<file path="src/rtl/pipelined_adder_if.sv">
`default_nettype none
// ============================================================================
// Module      : pipelined_adder_if
// Description : Operand/result handshake bundle for the pipelined adder.
// Revision    : 1.0 - initial release
// ============================================================================
interface pipelined_adder_if #(
    parameter int WIDTH = 32
);
    logic             in_valid;
    logic             in_ready;
    logic [WIDTH-1:0] x;
    logic [WIDTH-1:0] y;
    logic             cin;
    logic             sub;
    logic             out_valid;
    logic             out_ready;
    logic [WIDTH-1:0] s;
    logic             c;
    logic             ovf;

    modport master (
        output in_valid, x, y, cin, sub, out_ready,
        input  in_ready, out_valid, s, c, ovf
    );

    modport slave (
        input  in_valid, x, y, cin, sub, out_ready,
        output in_ready, out_valid, s, c, ovf
    );
endinterface
`default_nettype wire

</file>
<file path="src/rtl/pipelined_adder.sv">
`default_nettype none
// ============================================================================
// Module      : pipelined_adder
// Description : STAGES-deep chunked adder/subtractor with valid/ready flow.
// Revision    : 1.0 - initial release
// ============================================================================
module pipelined_adder #(
    parameter int WIDTH  = 32,
    parameter int STAGES = 4
) (
    input  logic                clk,
    input  logic                rst,
    pipelined_adder_if.slave    bus
);
    localparam int CW   = WIDTH / STAGES;
    localparam int LAST = STAGES - 1;

    // Per-stage inputs: stage 0 is fed from the ports, stage k from stage k-1.
    logic [WIDTH-1:0] px [STAGES];
    logic [WIDTH-1:0] py [STAGES];
    logic [WIDTH-1:0] ps [STAGES];
    logic             pc [STAGES];
    logic             pv [STAGES];

    logic [WIDTH-1:0] x_d [STAGES];
    logic [WIDTH-1:0] x_q [STAGES];
    logic [WIDTH-1:0] y_d [STAGES];
    logic [WIDTH-1:0] y_q [STAGES];
    logic [WIDTH-1:0] s_d [STAGES];
    logic [WIDTH-1:0] s_q [STAGES];
    logic             c_d [STAGES];
    logic             c_q [STAGES];
    logic             v_d [STAGES];
    logic             v_q [STAGES];
    logic             ovf_d;
    logic             ovf_q;

    logic             adv;
    logic [WIDTH-1:0] y_eff;
    logic             carry0;

    assign adv          = !v_q[LAST] || bus.out_ready;
    assign bus.in_ready = adv;
    assign y_eff        = bus.sub ? ~bus.y : bus.y;
    assign carry0       = bus.sub | bus.cin;

    for (genvar k = 0; k < STAGES; k++) begin : g_stage
        logic [CW:0] chunk;

        if (k == 0) begin : g_head
            assign px[k] = bus.x;
            assign py[k] = y_eff;
            assign ps[k] = '0;
            assign pc[k] = carry0;
            assign pv[k] = bus.in_valid;
        end else begin : g_body
            assign px[k] = x_q[k-1];
            assign py[k] = y_q[k-1];
            assign ps[k] = s_q[k-1];
            assign pc[k] = c_q[k-1];
            assign pv[k] = v_q[k-1];
        end

        always_comb begin
            chunk  = {1'b0, px[k][k*CW +: CW]} + {1'b0, py[k][k*CW +: CW]}
                   + {{CW{1'b0}}, pc[k]};
            x_d[k] = px[k];
            y_d[k] = py[k];
            v_d[k] = pv[k];
            c_d[k] = chunk[CW];
            s_d[k] = ps[k];
            s_d[k][k*CW +: CW] = chunk[CW-1:0];
        end

        always_ff @(posedge clk) begin
            if (rst) begin
                x_q[k] <= '0;
                y_q[k] <= '0;
                s_q[k] <= '0;
                c_q[k] <= 1'b0;
                v_q[k] <= 1'b0;
            end else if (adv) begin
                x_q[k] <= x_d[k];
                y_q[k] <= y_d[k];
                s_q[k] <= s_d[k];
                c_q[k] <= c_d[k];
                v_q[k] <= v_d[k];
            end
        end
    end

    // Overflow uses the operand MSBs carried into the last stage.
    always_comb begin
        ovf_d = (px[LAST][WIDTH-1] == py[LAST][WIDTH-1]) &&
                (s_d[LAST][WIDTH-1] != px[LAST][WIDTH-1]);
    end

    always_ff @(posedge clk) begin
        if (rst) begin
            ovf_q <= 1'b0;
        end else if (adv) begin
            ovf_q <= ovf_d;
        end
    end

    assign bus.s         = s_q[LAST];
    assign bus.c         = c_q[LAST];
    assign bus.ovf       = ovf_q;
    assign bus.out_valid = v_q[LAST];
endmodule
`default_nettype wire

</file>
<file path="src/flat_wrapper.sv">
// flat-port wrapper written by rule: the top's interface ports become plain ports
module pipelined_adder_flat 
#(
    parameter int WIDTH  = 32,
    parameter int STAGES = 4
)
  (clk, rst, bus_in_valid, bus_x, bus_y, bus_cin, bus_sub, bus_out_ready, bus_in_ready, bus_out_valid, bus_s, bus_c, bus_ovf);
  pipelined_adder_if #(.WIDTH(WIDTH)) bus_i ();
  input  logic clk;
  input  logic rst;
  input wire logic [$bits(bus_i.in_valid)-1:0] bus_in_valid;
  input wire logic [$bits(bus_i.x)-1:0] bus_x;
  input wire logic [$bits(bus_i.y)-1:0] bus_y;
  input wire logic [$bits(bus_i.cin)-1:0] bus_cin;
  input wire logic [$bits(bus_i.sub)-1:0] bus_sub;
  input wire logic [$bits(bus_i.out_ready)-1:0] bus_out_ready;
  output wire logic [$bits(bus_i.in_ready)-1:0] bus_in_ready;
  output wire logic [$bits(bus_i.out_valid)-1:0] bus_out_valid;
  output wire logic [$bits(bus_i.s)-1:0] bus_s;
  output wire logic [$bits(bus_i.c)-1:0] bus_c;
  output wire logic [$bits(bus_i.ovf)-1:0] bus_ovf;
  assign bus_i.in_valid = bus_in_valid;
  assign bus_i.x = bus_x;
  assign bus_i.y = bus_y;
  assign bus_i.cin = bus_cin;
  assign bus_i.sub = bus_sub;
  assign bus_i.out_ready = bus_out_ready;
  assign bus_in_ready = bus_i.in_ready;
  assign bus_out_valid = bus_i.out_valid;
  assign bus_s = bus_i.s;
  assign bus_c = bus_i.c;
  assign bus_ovf = bus_i.ovf;
  pipelined_adder #(.WIDTH(WIDTH), .STAGES(STAGES)) u_core (.clk(clk), .rst(rst), .bus(bus_i));
endmodule
</file>
<file path="config.mk">
export PLATFORM = asap7
export DESIGN_NAME = pipelined_adder_flat
export DESIGN_NICKNAME = d
export VERILOG_FILES = /design/src/rtl/pipelined_adder_if.sv /design/src/rtl/pipelined_adder.sv /design/src/flat_wrapper.sv
export SDC_FILE = /design/constraint.sdc
export NUM_CORES = 1
export LEC_CHECK = 0
export BUFFER_PORTS_ARGS = -buffer_cell BUFx2_ASAP7_75t_R
export CORE_UTILIZATION = 50
export CORNER = TC
export CTS_CLUSTER_SIZE = 16
export DETAILED_ROUTE_END_ITERATION = 7
export PLACE_DENSITY = 0.81
export SLEW_MARGIN = 20
export SYNTH_ARGS = -nofsm -noshare
export SYNTH_HDL_FRONTEND = slang
export SYNTH_SLANG_ARGS = --single-unit
</file>
<file path="constraint.sdc">
# times in ps, capacitances in fF
create_clock -name clk -period 540 [get_ports clk]
set_input_delay 108 -clock clk [delete_from_list [all_inputs] [get_ports clk]]
set_output_delay 108 -clock clk [all_outputs]
set_load 0.5 [all_outputs]
</file>
; ---- Word level (Yosys, flattened, before mapping)
; Memories as Yosys holds them, arrays and structs flattened.
; Cells that the tools add are included.
[op_classes]
n_bitwise = 22
reduce_logical = 3
shifts = 0
div = 0
addsub = 8
order_cmp = 0
multipliers = 0
mux = 26
eq_ne = 2
[op_table]
columns = op, count
row1 = $mux 32, 13
row2 = $add 8x8->9, 4
row3 = $add 9x1->9, 4
row4 = $not 32->32, 1
row5 = $or 1x1->1, 21
row6 = $mux 1, 13
row7 = $eq 1x1->1, 1
row8 = $logic_and 1x1->1, 1
row9 = $logic_not 1->1, 1
row10 = $logic_or 1x1->1, 1
row11 = $ne 1x1->1, 1
[totals]
latchBits = 0
ramBits = 392
mem_bits_ro = 0
output_inout_bits = 36
n_memories = 5
reg_bits = 1
word_cells = 67
[mem_list]
columns = name, words, word_bits, rd, rd_clocked_by_memory_dff, write_ports, line_no
row1 = u_core.s_q, 4, 32, 4, 0, 4, pipelined_adder.sv:30  ; logic [WIDTH-1:0] s_q [STAGES];
row2 = u_core.x_q, 4, 32, 3, 0, 4, pipelined_adder.sv:26  ; logic [WIDTH-1:0] x_q [STAGES];
row3 = u_core.y_q, 4, 32, 3, 0, 4, pipelined_adder.sv:28  ; logic [WIDTH-1:0] y_q [STAGES];
row4 = u_core.c_q, 4, 1, 4, 0, 4, pipelined_adder.sv:32  ; logic c_q [STAGES];
row5 = u_core.v_q, 4, 1, 4, 0, 4, pipelined_adder.sv:34  ; logic v_q [STAGES];

; ---- Logic depth before layout (Yosys ltp)
; Gate-level depths: netlist (run 1).
; An unclocked memory read counts as a cell.
[depth]
depth_word = 7
ltp_mapped = 13
mapped_depth_nobuf = 12

; ---- Worst setup path after synthesis (run 1)
; No wires, ideal clock.
[synth_path]
path_kind = input to register
start = input port bus_sub
end = memory u_core.s_q[0][6]
arrival_time_ps = 520.9
stages = 13
t_required_ps = 519.9
setup_ps = 20.1
setup_slack_ps = -1.0
path_cell_list = BUFx6f BUFx3 BUFx2 BUFx2 XNOR2x2 FAx1 FAx1 AND2x2 MAJx2 OA211x2 NOR3x1 XOR2x1 OA211x2
[synth_lines]
columns = item, line_no
row1 = "start, declared", flat_wrapper.sv:15  ; input wire logic [$bits(bus_i.sub)-1:0] bus_sub;
row2 = "end, declared", pipelined_adder.sv:30

==> impl_metrics.env, run 1 <==
export IMPL_synth_seq_cells=185
export IMPL_synthCells=928
export IMPL_power_density_mw_per_mm2=6800
export IMPL_worstMarginPinSlew_ps=175
export IMPL_worstSetupPathType="reg2reg"
export IMPL_hold_viol_final=0
export IMPL_synth_top_area_cell="DFFHQNx1"
export IMPL_synth_area_per_cell_sq_um=0.137
export IMPL_synth_top_area_share=0.424
export IMPL_firstDrtPassIters=4
export IMPL_cts_hold_buf=0
export IMPL_ioPinCount=106
export IMPL_crit_arrival_ps=467
export IMPL_ctsResizeCount=0
export IMPL_drc=0
export IMPL_via_per_inst=6.90
export IMPL_routabilityCongestion=0.528
export IMPL_via_count=7753
export IMPL_portBuffers=105
export IMPL_drt_iter0_markers=274
export IMPL_wl_per_cell_um=1.77
export IMPL_place_area_sq_um=134
export IMPL_r2r_start="u_core.c_q[1]$_DFFE_PP_"
export IMPL_slowest_delay_ps=57
export IMPL_vdd_drop_max_uv=3440
export IMPL_dp_hpwl_um=1370
export IMPL_htree_levels=4
export IMPL_cpLargestDelayFamily="adder cells"
export IMPL_nFillCells=1184
export IMPL_clk_pin_slew_ps=19
export IMPL_ys_warn_count=1
export IMPL_stdcell_area_sq_um=141
export IMPL_grt_pass1_wl_um=3270
export IMPL_cts_setup_buffers=0
export IMPL_crit_top_cell="MAJx2"
export IMPL_yosys_most_used_dff="DFFHQNx1"
export IMPL_cts_buffers_inserted=17
export IMPL_maxCapViolCount=0
export IMPL_start_util=0.512
export IMPL_wl_um=1990
export IMPL_fin_crit_sh=0.722
export IMPL_start_kind="register"
export IMPL_grt_pass1_vias=7208
export IMPL_synth_most_common_cell="DFFHQNx1"
export IMPL_required_ps=617
export IMPL_cts_max_path_buffers=2
export IMPL_syn_area_sq_um=127
export IMPL_synth_top_cells_by_count="DFFHQNx1 (185), OA211x2 (180), NAND2x1 (167)"
export IMPL_setup_viol=0
export IMPL_skew_ps=6.80
export IMPL_leakagePower_nw=127
export IMPL_grt_overflow=0
export IMPL_drive_above_1_share=0.470
export IMPL_netlist_top_cells_area="DFFHQNx1 (42%), OA211x2 (17%), NAND2x1 (11%)"
export IMPL_fp_coreArea_sq_um=249
export IMPL_finalCriticalPeriod_ps=390
export IMPL_insertion_delay_ps=86
export IMPL_min_path_type="in2reg"
export IMPL_num_nets_final=1075
export IMPL_crit_start="u_core.c_q[1]$_DFFE_PP_"
export IMPL_fin_tns_setup_ps=0
export IMPL_cts_tree="built"
export IMPL_cp_num_buf_inv=3
export IMPL_cts_sinks=185
export IMPL_cts_root_buf="BUFx4"
export IMPL_fp_dieW_um=18.0
export IMPL_drv_slew=0
export IMPL_status="finished clean"
export IMPL_crit_slowest_cell="DFFHQNx1"
export IMPL_n_antenna_cell=0
export IMPL_syn_nets=1008
export IMPL_seq_area_frac_synth=0.424
export IMPL_path_cells="INVx1, FAx1, INVx1, FAx1, INVx1, FAx1, MAJx2, MAJx2, MAJx2, MAJx2, XNOR2x2, OA211x2"
export IMPL_crit_path_end_kind="register"
export IMPL_die_area_sq_um=322
export IMPL_track_usage=0.0761
export IMPL_grt_max_degree=192
export IMPL_cp_max_fo=2
export IMPL_ant_nets=0
export IMPL_fmax_mhz=2560
export IMPL_min_from="rst"
export IMPL_yosysUniqueCellTypes=33
export IMPL_placementRows=58
export IMPL_die_h_um=18.0
export IMPL_rsz0062_at_grt="no"
export IMPL_synthToLayoutAreaGrowth_pct=10.7
export IMPL_relSlewSlack=0.453
export IMPL_async_flop_share=0
## area by class of cell
cell class / instances / area, sq um / area share
well taps: 116 / 3.38 / 0.0240
repair buffers: 113 / 9.29 / 0.0659
clock buffers: 21 / 4.33 / 0.0307
flip-flops and latches: 185 / 53.9 / 0.383
multi-input cells: 554 / 63.0 / 0.447
inverters: 124 / 5.51 / 0.0391
clock inverters: 10 / 1.40 / 0.00994
## placed cells by master, fill, tap and decap left out, types with 3 or more instances in the layout
cell / count
FAx1: 10
XNOR2x2: 38
OR2x2: 15
XOR2x2: 34
INVx1: 121
AND2x2: 12
OAI22x1: 3
OR3x1: 6
BUFx10: 19
NAND2x1: 167
OA21x2: 8
DFFHQNx1: 185
BUFx3: 3
BUFx24: 3
NOR2x1: 8
MAJx2: 32
OAI21x1: 3
AOI21x1: 6
AO22x1: 3
OA211x2: 180
INVx3: 6
OA22x2: 4
BUFx2: 105
AO21x1: 12
## sequential cells by signal (all words and copies together) (netlist names)
name	count
u_core.bus.ovf	1
u_core.c_q	4
u_core.s_q	80
u_core.v_q	4
u_core.x_q	48
u_core.y_q	48
## report_power, final
part / switching, mW / internal, mW / total, mW
Combinational: 0.0623 / 0.0904 / 0.153
Clock: 0.156 / 0.177 / 0.334
Sequential: 0.0220 / 0.450 / 0.472
Total: 0.241 / 0.717 / 0.958
## final timing paths
| kind | cells after the start | slack [ps] | endpoint |
|---|---|---|---|
| hold reg to reg | 1 | 54 | u_core.s_q[0][3]$_SDFFCE_PN0P_ |
| hold / removal | 2 | 35 | u_core.v_q[1][1]$_DFFE_PP_ |
| setup / recovery | 12 | 150 | u_core.s_q[2][23]$_SDFFCE_PN0P_ |
| setup reg to reg | 12 | 150 | u_core.s_q[2][23]$_SDFFCE_PN0P_ |
## layer usage
metal / global-route usage / wire [um] / up-vias
M1: - / - / 3189
M2: 0.171 / 790 / 4182
M3: 0.153 / 976 / 310
M4: 0.0286 / 158 / 72
M5: 0.0194 / 60 / 0
M6: 0 / 0 / 0
M7: 0 / 0 / -
## cells by family (layout without fill, tap and decap cells)
group	Yosys count	count (layout)	synth area share
AOI/OAI and AO/OA	225	225	0.206
xor gates and xnor gates	73	73	0.0921
adders and majority gates	42	42	0.0490
buffers and inverters	189	268	0.0807
DFF	185	185	0.424
and+or+nand+nor	214	214	0.148
## metrics by stage
stage	power [mW]	utilization	cells	setup WS, ps	hold slack [ps]
6_report	0.958	0.567	1123	150	35.5
5_1_grt	0.982	0.567	1123	136	29.9
4_1_cts	0.962	0.563	1121	148	33.5
3_5_place_dp	0.639	0.540	1090	95.1	54.1
3_3_place_gp	0.637	0.540	1090	97.1	53.8
2_1_floorplan	0.613	-	928	0.393	52.6
No activity file was read; power rests on OpenSTA's default activity.
==> run 2, diff against run 1 <==
--- a/config.mk
+++ b/config.mk
@@ -10,7 +10,7 @@
 export CORNER = TC
 export CTS_CLUSTER_SIZE = 16
 export DETAILED_ROUTE_END_ITERATION = 7
-export PLACE_DENSITY = 0.81
+export PLACE_DENSITY = 0.78
 export SLEW_MARGIN = 20
 export SYNTH_ARGS = -nofsm -noshare
 export SYNTH_HDL_FRONTEND = slang
==> constraint.sdc (replaced) <==
# times in ps, capacitances in fF
create_clock -name clk -period 365 [get_ports clk]
set_input_delay 73 -clock clk [delete_from_list [all_inputs] [get_ports clk]]
set_output_delay 73 -clock clk [all_outputs]
set_load 0.5 [all_outputs]
==> run 2 against run 1 <==
Net effect:
- cell area grew 2.3%
- combinational power grew 52%
- clock power grew 50%
- maximum frequency grew 4.1%
- sequential share of layout area shrank 0.86 points
- the run now ends with setup timing unresolved
- register-to-register slack lost 160 ps
- clock skew shrank 0.45 ps
- worst setup slack lost 160 ps
- core utilization grew 1.3 points
- via count grew 0.41%
- power grew 49%
==> impl_metrics.env, run 2 (synthesized netlist as in run 1, its figures left out) <==
export IMPL_cp_max_fo=2
export IMPL_crit_start="u_core.y_q[0][8]$_SDFFCE_PN0P_"
export IMPL_grt_max_degree=90
export IMPL_fin_tns_setup_ps=-23.8
export IMPL_whs_ps=16.7
export IMPL_htree_levels=4
export IMPL_power_density_mw_per_mm2=9920
export IMPL_relSlewSlack=0.633
export IMPL_largest_reg_flops=80
export IMPL_clk_pin_slew_ps=22
export IMPL_track_usage=0.0792
export IMPL_cts_max_path_buffers=2
export IMPL_mostFrequentLayoutCells="DFFHQNx1 (185), OA211x2 (180), NAND2x1 (167)"
export IMPL_via_count=7785
export IMPL_drc=0
export IMPL_fin_util=0.580
export IMPL_die_area_sq_um=322
export IMPL_r2r_start="u_core.y_q[0][8]$_SDFFCE_PN0P_"
export IMPL_via_per_inst=6.77
export IMPL_final_common_cell="DFFHQNx1"
export IMPL_maxCapViolCount=0
export IMPL_stdcell_area_sq_um=144
export IMPL_firstDrtPassIters=4
export IMPL_share_comb_of_total_power=0.163
export IMPL_power_share_switching=0.280
export IMPL_critPathCapture="u_core.s_q[1][15]$_SDFFCE_PN0P_"
export IMPL_cts_tree="built"
export IMPL_wl_um=2040
export IMPL_fin_crit_sh=1.03
export IMPL_drv_slew=0
export IMPL_design_power_total_mw=1.43
export IMPL_fin_cells=1150
export IMPL_reg_top3="u_core.s_q (80), u_core.x_q (48), u_core.y_q (48)"
export IMPL_skew_ps=6.35
export IMPL_finalCriticalPeriod_ps=375
export IMPL_hold_viol_final=0
export IMPL_wl_per_cell_um=1.78
export IMPL_regMostFlops="u_core.s_q"
export IMPL_status="finished, violations left"
export IMPL_leakagePower_nw=131
export IMPL_fin_ws_ps=-9.59
export IMPL_dp_hpwl_um=1440
export IMPL_die_h_um=18.0
export IMPL_portBuffers=105
export IMPL_placedCellCount=1107
export IMPL_ioPinCount=106
export IMPL_p_int_mw=1.03
export IMPL_violations="setup timing"
export IMPL_drive_above_1_share=0.486
export IMPL_fp_dieW_um=18.0
export IMPL_worstMarginPinSlew_ps=117
export IMPL_drt_iter0_markers=208
export IMPL_fp_coreArea_sq_um=249
export IMPL_rsz0062_at_grt="yes"
export IMPL_place_ws_ps=-34.8
export IMPL_seqPwrFrac=0.487
export IMPL_synthToLayoutAreaGrowth_pct=13.3
export IMPL_cts_sinks=185
export IMPL_routabilityCongestion=0.540
export IMPL_start_kind="register"
export IMPL_setup_viol=3
export IMPL_required_ps=442
export IMPL_crit_arrival_ps=452
export IMPL_reg2reg_to="u_core.s_q[1][15]$_SDFFCE_PN0P_"
export IMPL_ff2ff_path_depth=12
export IMPL_min_path_type="in2reg"
export IMPL_rrSetupSlack_ps=-10
export IMPL_num_nets_final=1101
export IMPL_grt_pass1_wl_um=3420
export IMPL_vdd_drop_max_uv=4810
export IMPL_crit_path_end_kind="register"
export IMPL_start_util=0.512
export IMPL_placementRows=58
export IMPL_power_frac_clock=0.350
export IMPL_worstSetupPathType="reg2reg"
export IMPL_ant_nets=0
export IMPL_power_switching_mw=0.401
export IMPL_cts_buffers_inserted=17
export IMPL_fmax_mhz=2670
export IMPL_n_antenna_cell=0
export IMPL_cts_root_buf="BUFx4"
export IMPL_grt_pass1_vias=7489
export IMPL_grt_overflow=0
export IMPL_insertion_delay_ps=86
export IMPL_place_area_sq_um=136
## run 2: worst max-delay path, stage by stage, from the launching register on
cell	delay [ps]
DFFHQNx1	52
INVx1	17
FAx1	26
INVx1	18
FAx1	30
INVx1	20
FAx1	32
MAJx2	33
MAJx2	26
MAJx2	25
MAJx2	24
XNOR2x2	34
OA211x2	30
## run 2: power groups by stage
stage	sequential [mW]	combinational [mW]	clock, mW
detailed placement	0.719	0.231	0
floorplan	0.716	0.194	0
global placement	0.719	0.228	0
CTS	0.698	0.232	0.505
finish	0.697	0.233	0.500
global route	0.699	0.244	0.523
## run 2: worst min-delay path by stage
| stage | start | end | slack (ps) | cells past startpoint |
|---|---|---|---|---|
| final | bus_x[26] | u_core.x_q[0][26]$_SDFFCE_PN0P_ | 17 | 2 |
| after global routing | bus_x[31] | u_core.x_q[0][31]$_SDFFCE_PN0P_ | 11 | 2 |
| after CTS | rst | u_core.v_q[1][1]$_DFFE_PP_ | 0.4 | 2 |
| after detailed placement | u_core.s_q[0][4]$_SDFFCE_PN0P_ | u_core.s_q[0][4]$_SDFFCE_PN0P_ | 54 | 1 |
| after global placement | u_core.s_q[0][4]$_SDFFCE_PN0P_ | u_core.s_q[0][4]$_SDFFCE_PN0P_ | 54 | 1 |
| after floorplan | u_core.s_q[0][2]$_SDFFCE_PN0P_ | u_core.s_q[0][2]$_SDFFCE_PN0P_ | 53 | 1 |
## run 2: layout make-up
type                       instances  area, sq um
sequential                       185         53.9
clock inverter                    15         3.53
inverter                         124         5.55
multi-input combinational        554         63.0
fill                            1224          105
timing repair buffer             139         11.3
clock buffer                      17         3.37
tap                              116         3.38
## run 2: what timing repair did
action                     CTS  global route
hold endpoints to repair     0             1
setup endpoints to repair    2             5
setup buffers                4             6
pin swaps                    9             6
resized for setup            1             1
hold buffers                 0             1
## run 2: metal layers
layer | wire length [um] | GRT usage
M2 | 829 | 0.177
M3 | 1020 | 0.162
M4 | 131 | 0.0249
M5 | 65 | 0.0221
M6 | 0 | 0
M7 | 0 | 0
==> run 3, diff against run 2 <==
--- a/config.mk
+++ b/config.mk
@@ -10,6 +10,7 @@
 export CORNER = TC
 export CTS_CLUSTER_SIZE = 16
 export DETAILED_ROUTE_END_ITERATION = 7
+export MAX_ROUTING_LAYER = M5
 export PLACE_DENSITY = 0.78
 export SLEW_MARGIN = 20
 export SYNTH_ARGS = -nofsm -noshare
==> run 3 against run 2 <==
Net effect:
- the run still ends with setup timing unresolved
- critical endpoint is now u_core.s_q[2][23]$_SDFFCE_PN0P_
- clock-buffer cell count is 1 higher
- largest cell class unchanged
- first-iteration DRC count is 30% higher
- sequential share of layout area is 0.21 points higher
- global-route usage is 2.3 points higher
- critical path depth stayed put
- cell area is 0.56% lower
- clock power is 2% higher
- core utilization is 0.32 points lower
==> impl_metrics.env, run 3 (synthesized netlist as in run 1, its figures left out) <==
export IMPL_vdd_drop_max_uv=4220
export IMPL_final_common_cell="DFFHQNx1"
export IMPL_power_switching_mw=0.390
export IMPL_wl_um=2040
export IMPL_die_h_um=18.0
export IMPL_start_kind="register"
export IMPL_crit_slowest_cell="DFFHQNx1"
export IMPL_slowest_delay_ps=59
export IMPL_setup_viol=3
export IMPL_firstDrtPassIters=4
export IMPL_required_ps=442
export IMPL_cts_tree="built"
export IMPL_track_usage=0.102
export IMPL_synthToLayoutAreaGrowth_pct=12.6
export IMPL_crit_arrival_ps=458
export IMPL_fmax_mhz=2620
export IMPL_num_nets_final=1093
export IMPL_power_share_switching=0.271
export IMPL_grt_overflow=0
export IMPL_fp_dieW_um=18.0
export IMPL_status="finished, violations left"
export IMPL_place_area_sq_um=136
export IMPL_insertion_delay_ps=87
export IMPL_path_cells="INVx2, FAx1, INVx1, FAx1, INVx1, FAx1, MAJx2, MAJx2, MAJx2, MAJx2, XNOR2x2, OA211x2"
export IMPL_n_antenna_cell=0
export IMPL_cp_num_buf_inv=3
export IMPL_cpLargestDelayFamily="adder cells"
export IMPL_power_density_mw_per_mm2=10100
export IMPL_via_per_inst=6.83
export IMPL_ioPinCount=106
export IMPL_hold_depth=2
export IMPL_fp_coreArea_sq_um=249
export IMPL_largest_reg_flops=80
export IMPL_p_int_mw=1.05
export IMPL_clk_pin_slew_ps=20
export IMPL_dp_hpwl_um=1400
export IMPL_placementRows=58
export IMPL_place_ws_ps=-35.6
export IMPL_power_frac_clock=0.355
export IMPL_mostFrequentLayoutCells="DFFHQNx1 (185), OA211x2 (180), NAND2x1 (167)"
export IMPL_wl_per_cell_um=1.79
export IMPL_cts_sinks=185
export IMPL_fin_ws_ps=-16.2
export IMPL_regMostFlops="u_core.s_q"
export IMPL_cts_root_buf="BUFx4"
export IMPL_htree_levels=4
export IMPL_crit_path_end_kind="register"
export IMPL_seqPwrFrac=0.484
export IMPL_stdcell_area_sq_um=143
export IMPL_fin_crit_sh=1.04
export IMPL_maxCapViolCount=0
export IMPL_die_area_sq_um=322
export IMPL_worstSetupPathType="reg2reg"
export IMPL_grt_max_degree=90
export IMPL_leakagePower_nw=130
export IMPL_ant_nets=0
export IMPL_drive_above_1_share=0.484
export IMPL_skew_ps=6.77
export IMPL_cts_max_path_buffers=2
export IMPL_ff2ff_path_depth=12
export IMPL_portBuffers=105
export IMPL_finalCriticalPeriod_ps=381
export IMPL_crit_top_cell="MAJx2"
export IMPL_min_path_type="in2reg"
export IMPL_start_util=0.512
export IMPL_routabilityCongestion=0.588
export IMPL_grt_pass1_vias=7089
export IMPL_share_comb_of_total_power=0.161
export IMPL_reg_top3="u_core.s_q (80), u_core.x_q (48), u_core.y_q (48)"
export IMPL_worstMarginPinSlew_ps=132
export IMPL_drv_slew=0
export IMPL_cts_buffers_inserted=17
export IMPL_hold_viol_final=0
export IMPL_whs_ps=16.3
export IMPL_cp_depth=12
export IMPL_cp_max_fo=2
export IMPL_violations="setup timing"
export IMPL_design_power_total_mw=1.44
export IMPL_relSlewSlack=0.587
export IMPL_drc=0
export IMPL_drt_iter0_markers=271
export IMPL_rrSetupSlack_ps=-16
export IMPL_via_count=7795
export IMPL_rsz0062_at_grt="yes"
export IMPL_grt_pass1_wl_um=3360
export IMPL_fin_tns_setup_ps=-20.9
[run 3: changes by cell type in the layout (fill, tap and decap cells not counted), sizes merged]
cell,before,now
CKINVDC,8,5
INV,131,133
BUF,156,149
[run 3: final cells by class]
type / instances / area [sq um]
flip-flops and latches: 185 / 53.9
clock inverters: 14 / 2.78
inverters: 124 / 5.58
repair buffers: 131 / 10.8
well taps: 116 / 3.38
multi-input cells: 554 / 63.0
fillers: 1214 / 105
clock buffers: 18 / 3.81
[run 3: metrics by stage]
step | std cells | util
floorplan | 928 | -
detailed placement | 1103 | 0.547
global placement | 1103 | 0.547
global route | 1142 | 0.576
CTS | 1138 | 0.575
finish | 1142 | 0.576
[run 3: final timing paths]
check                                               startpoint                               to
worst min-delay path                                 bus_x[30]  u_core.x_q[0][30]$_SDFFCE_PN0P_
worst min register to register  u_core.v_q[1][0]$_SDFFCE_PN0P_       u_core.v_q[1][1]$_DFFE_PP_
worst max register to register         u_core.c_q[1]$_DFFE_PP_  u_core.s_q[2][23]$_SDFFCE_PN0P_
worst max-delay path                   u_core.c_q[1]$_DFFE_PP_  u_core.s_q[2][23]$_SDFFCE_PN0P_
[run 3: routing by layer]
layer  routed length [um]  part of all wire  global-route usage
M7                      0                 0                   -
M6                      0                 0                   -
M5                     58             0.028              0.0207
M4                    116             0.057              0.0217
M3                   1000              0.49               0.154
M2                    863              0.42               0.187
[run 3: what timing repair did]
item,in CTS,in global routing
hold endpoints to repair,1,0
gates resized for setup,3,1
setup buffers,2,4
gates cloned,0,0
pin swaps,4,7
endpoints found under the setup margin,2,4
hold buffers,1,0
[run 3: power by group through the flow]
stage / combinational, mW / sequential, mW / clock [mW]
after global placement: 0.228 / 0.719 / 0
final: 0.232 / 0.697 / 0.512
after global routing: 0.244 / 0.699 / 0.538
after detailed placement: 0.230 / 0.719 / 0
after floorplan: 0.194 / 0.716 / 0
after CTS: 0.232 / 0.698 / 0.517
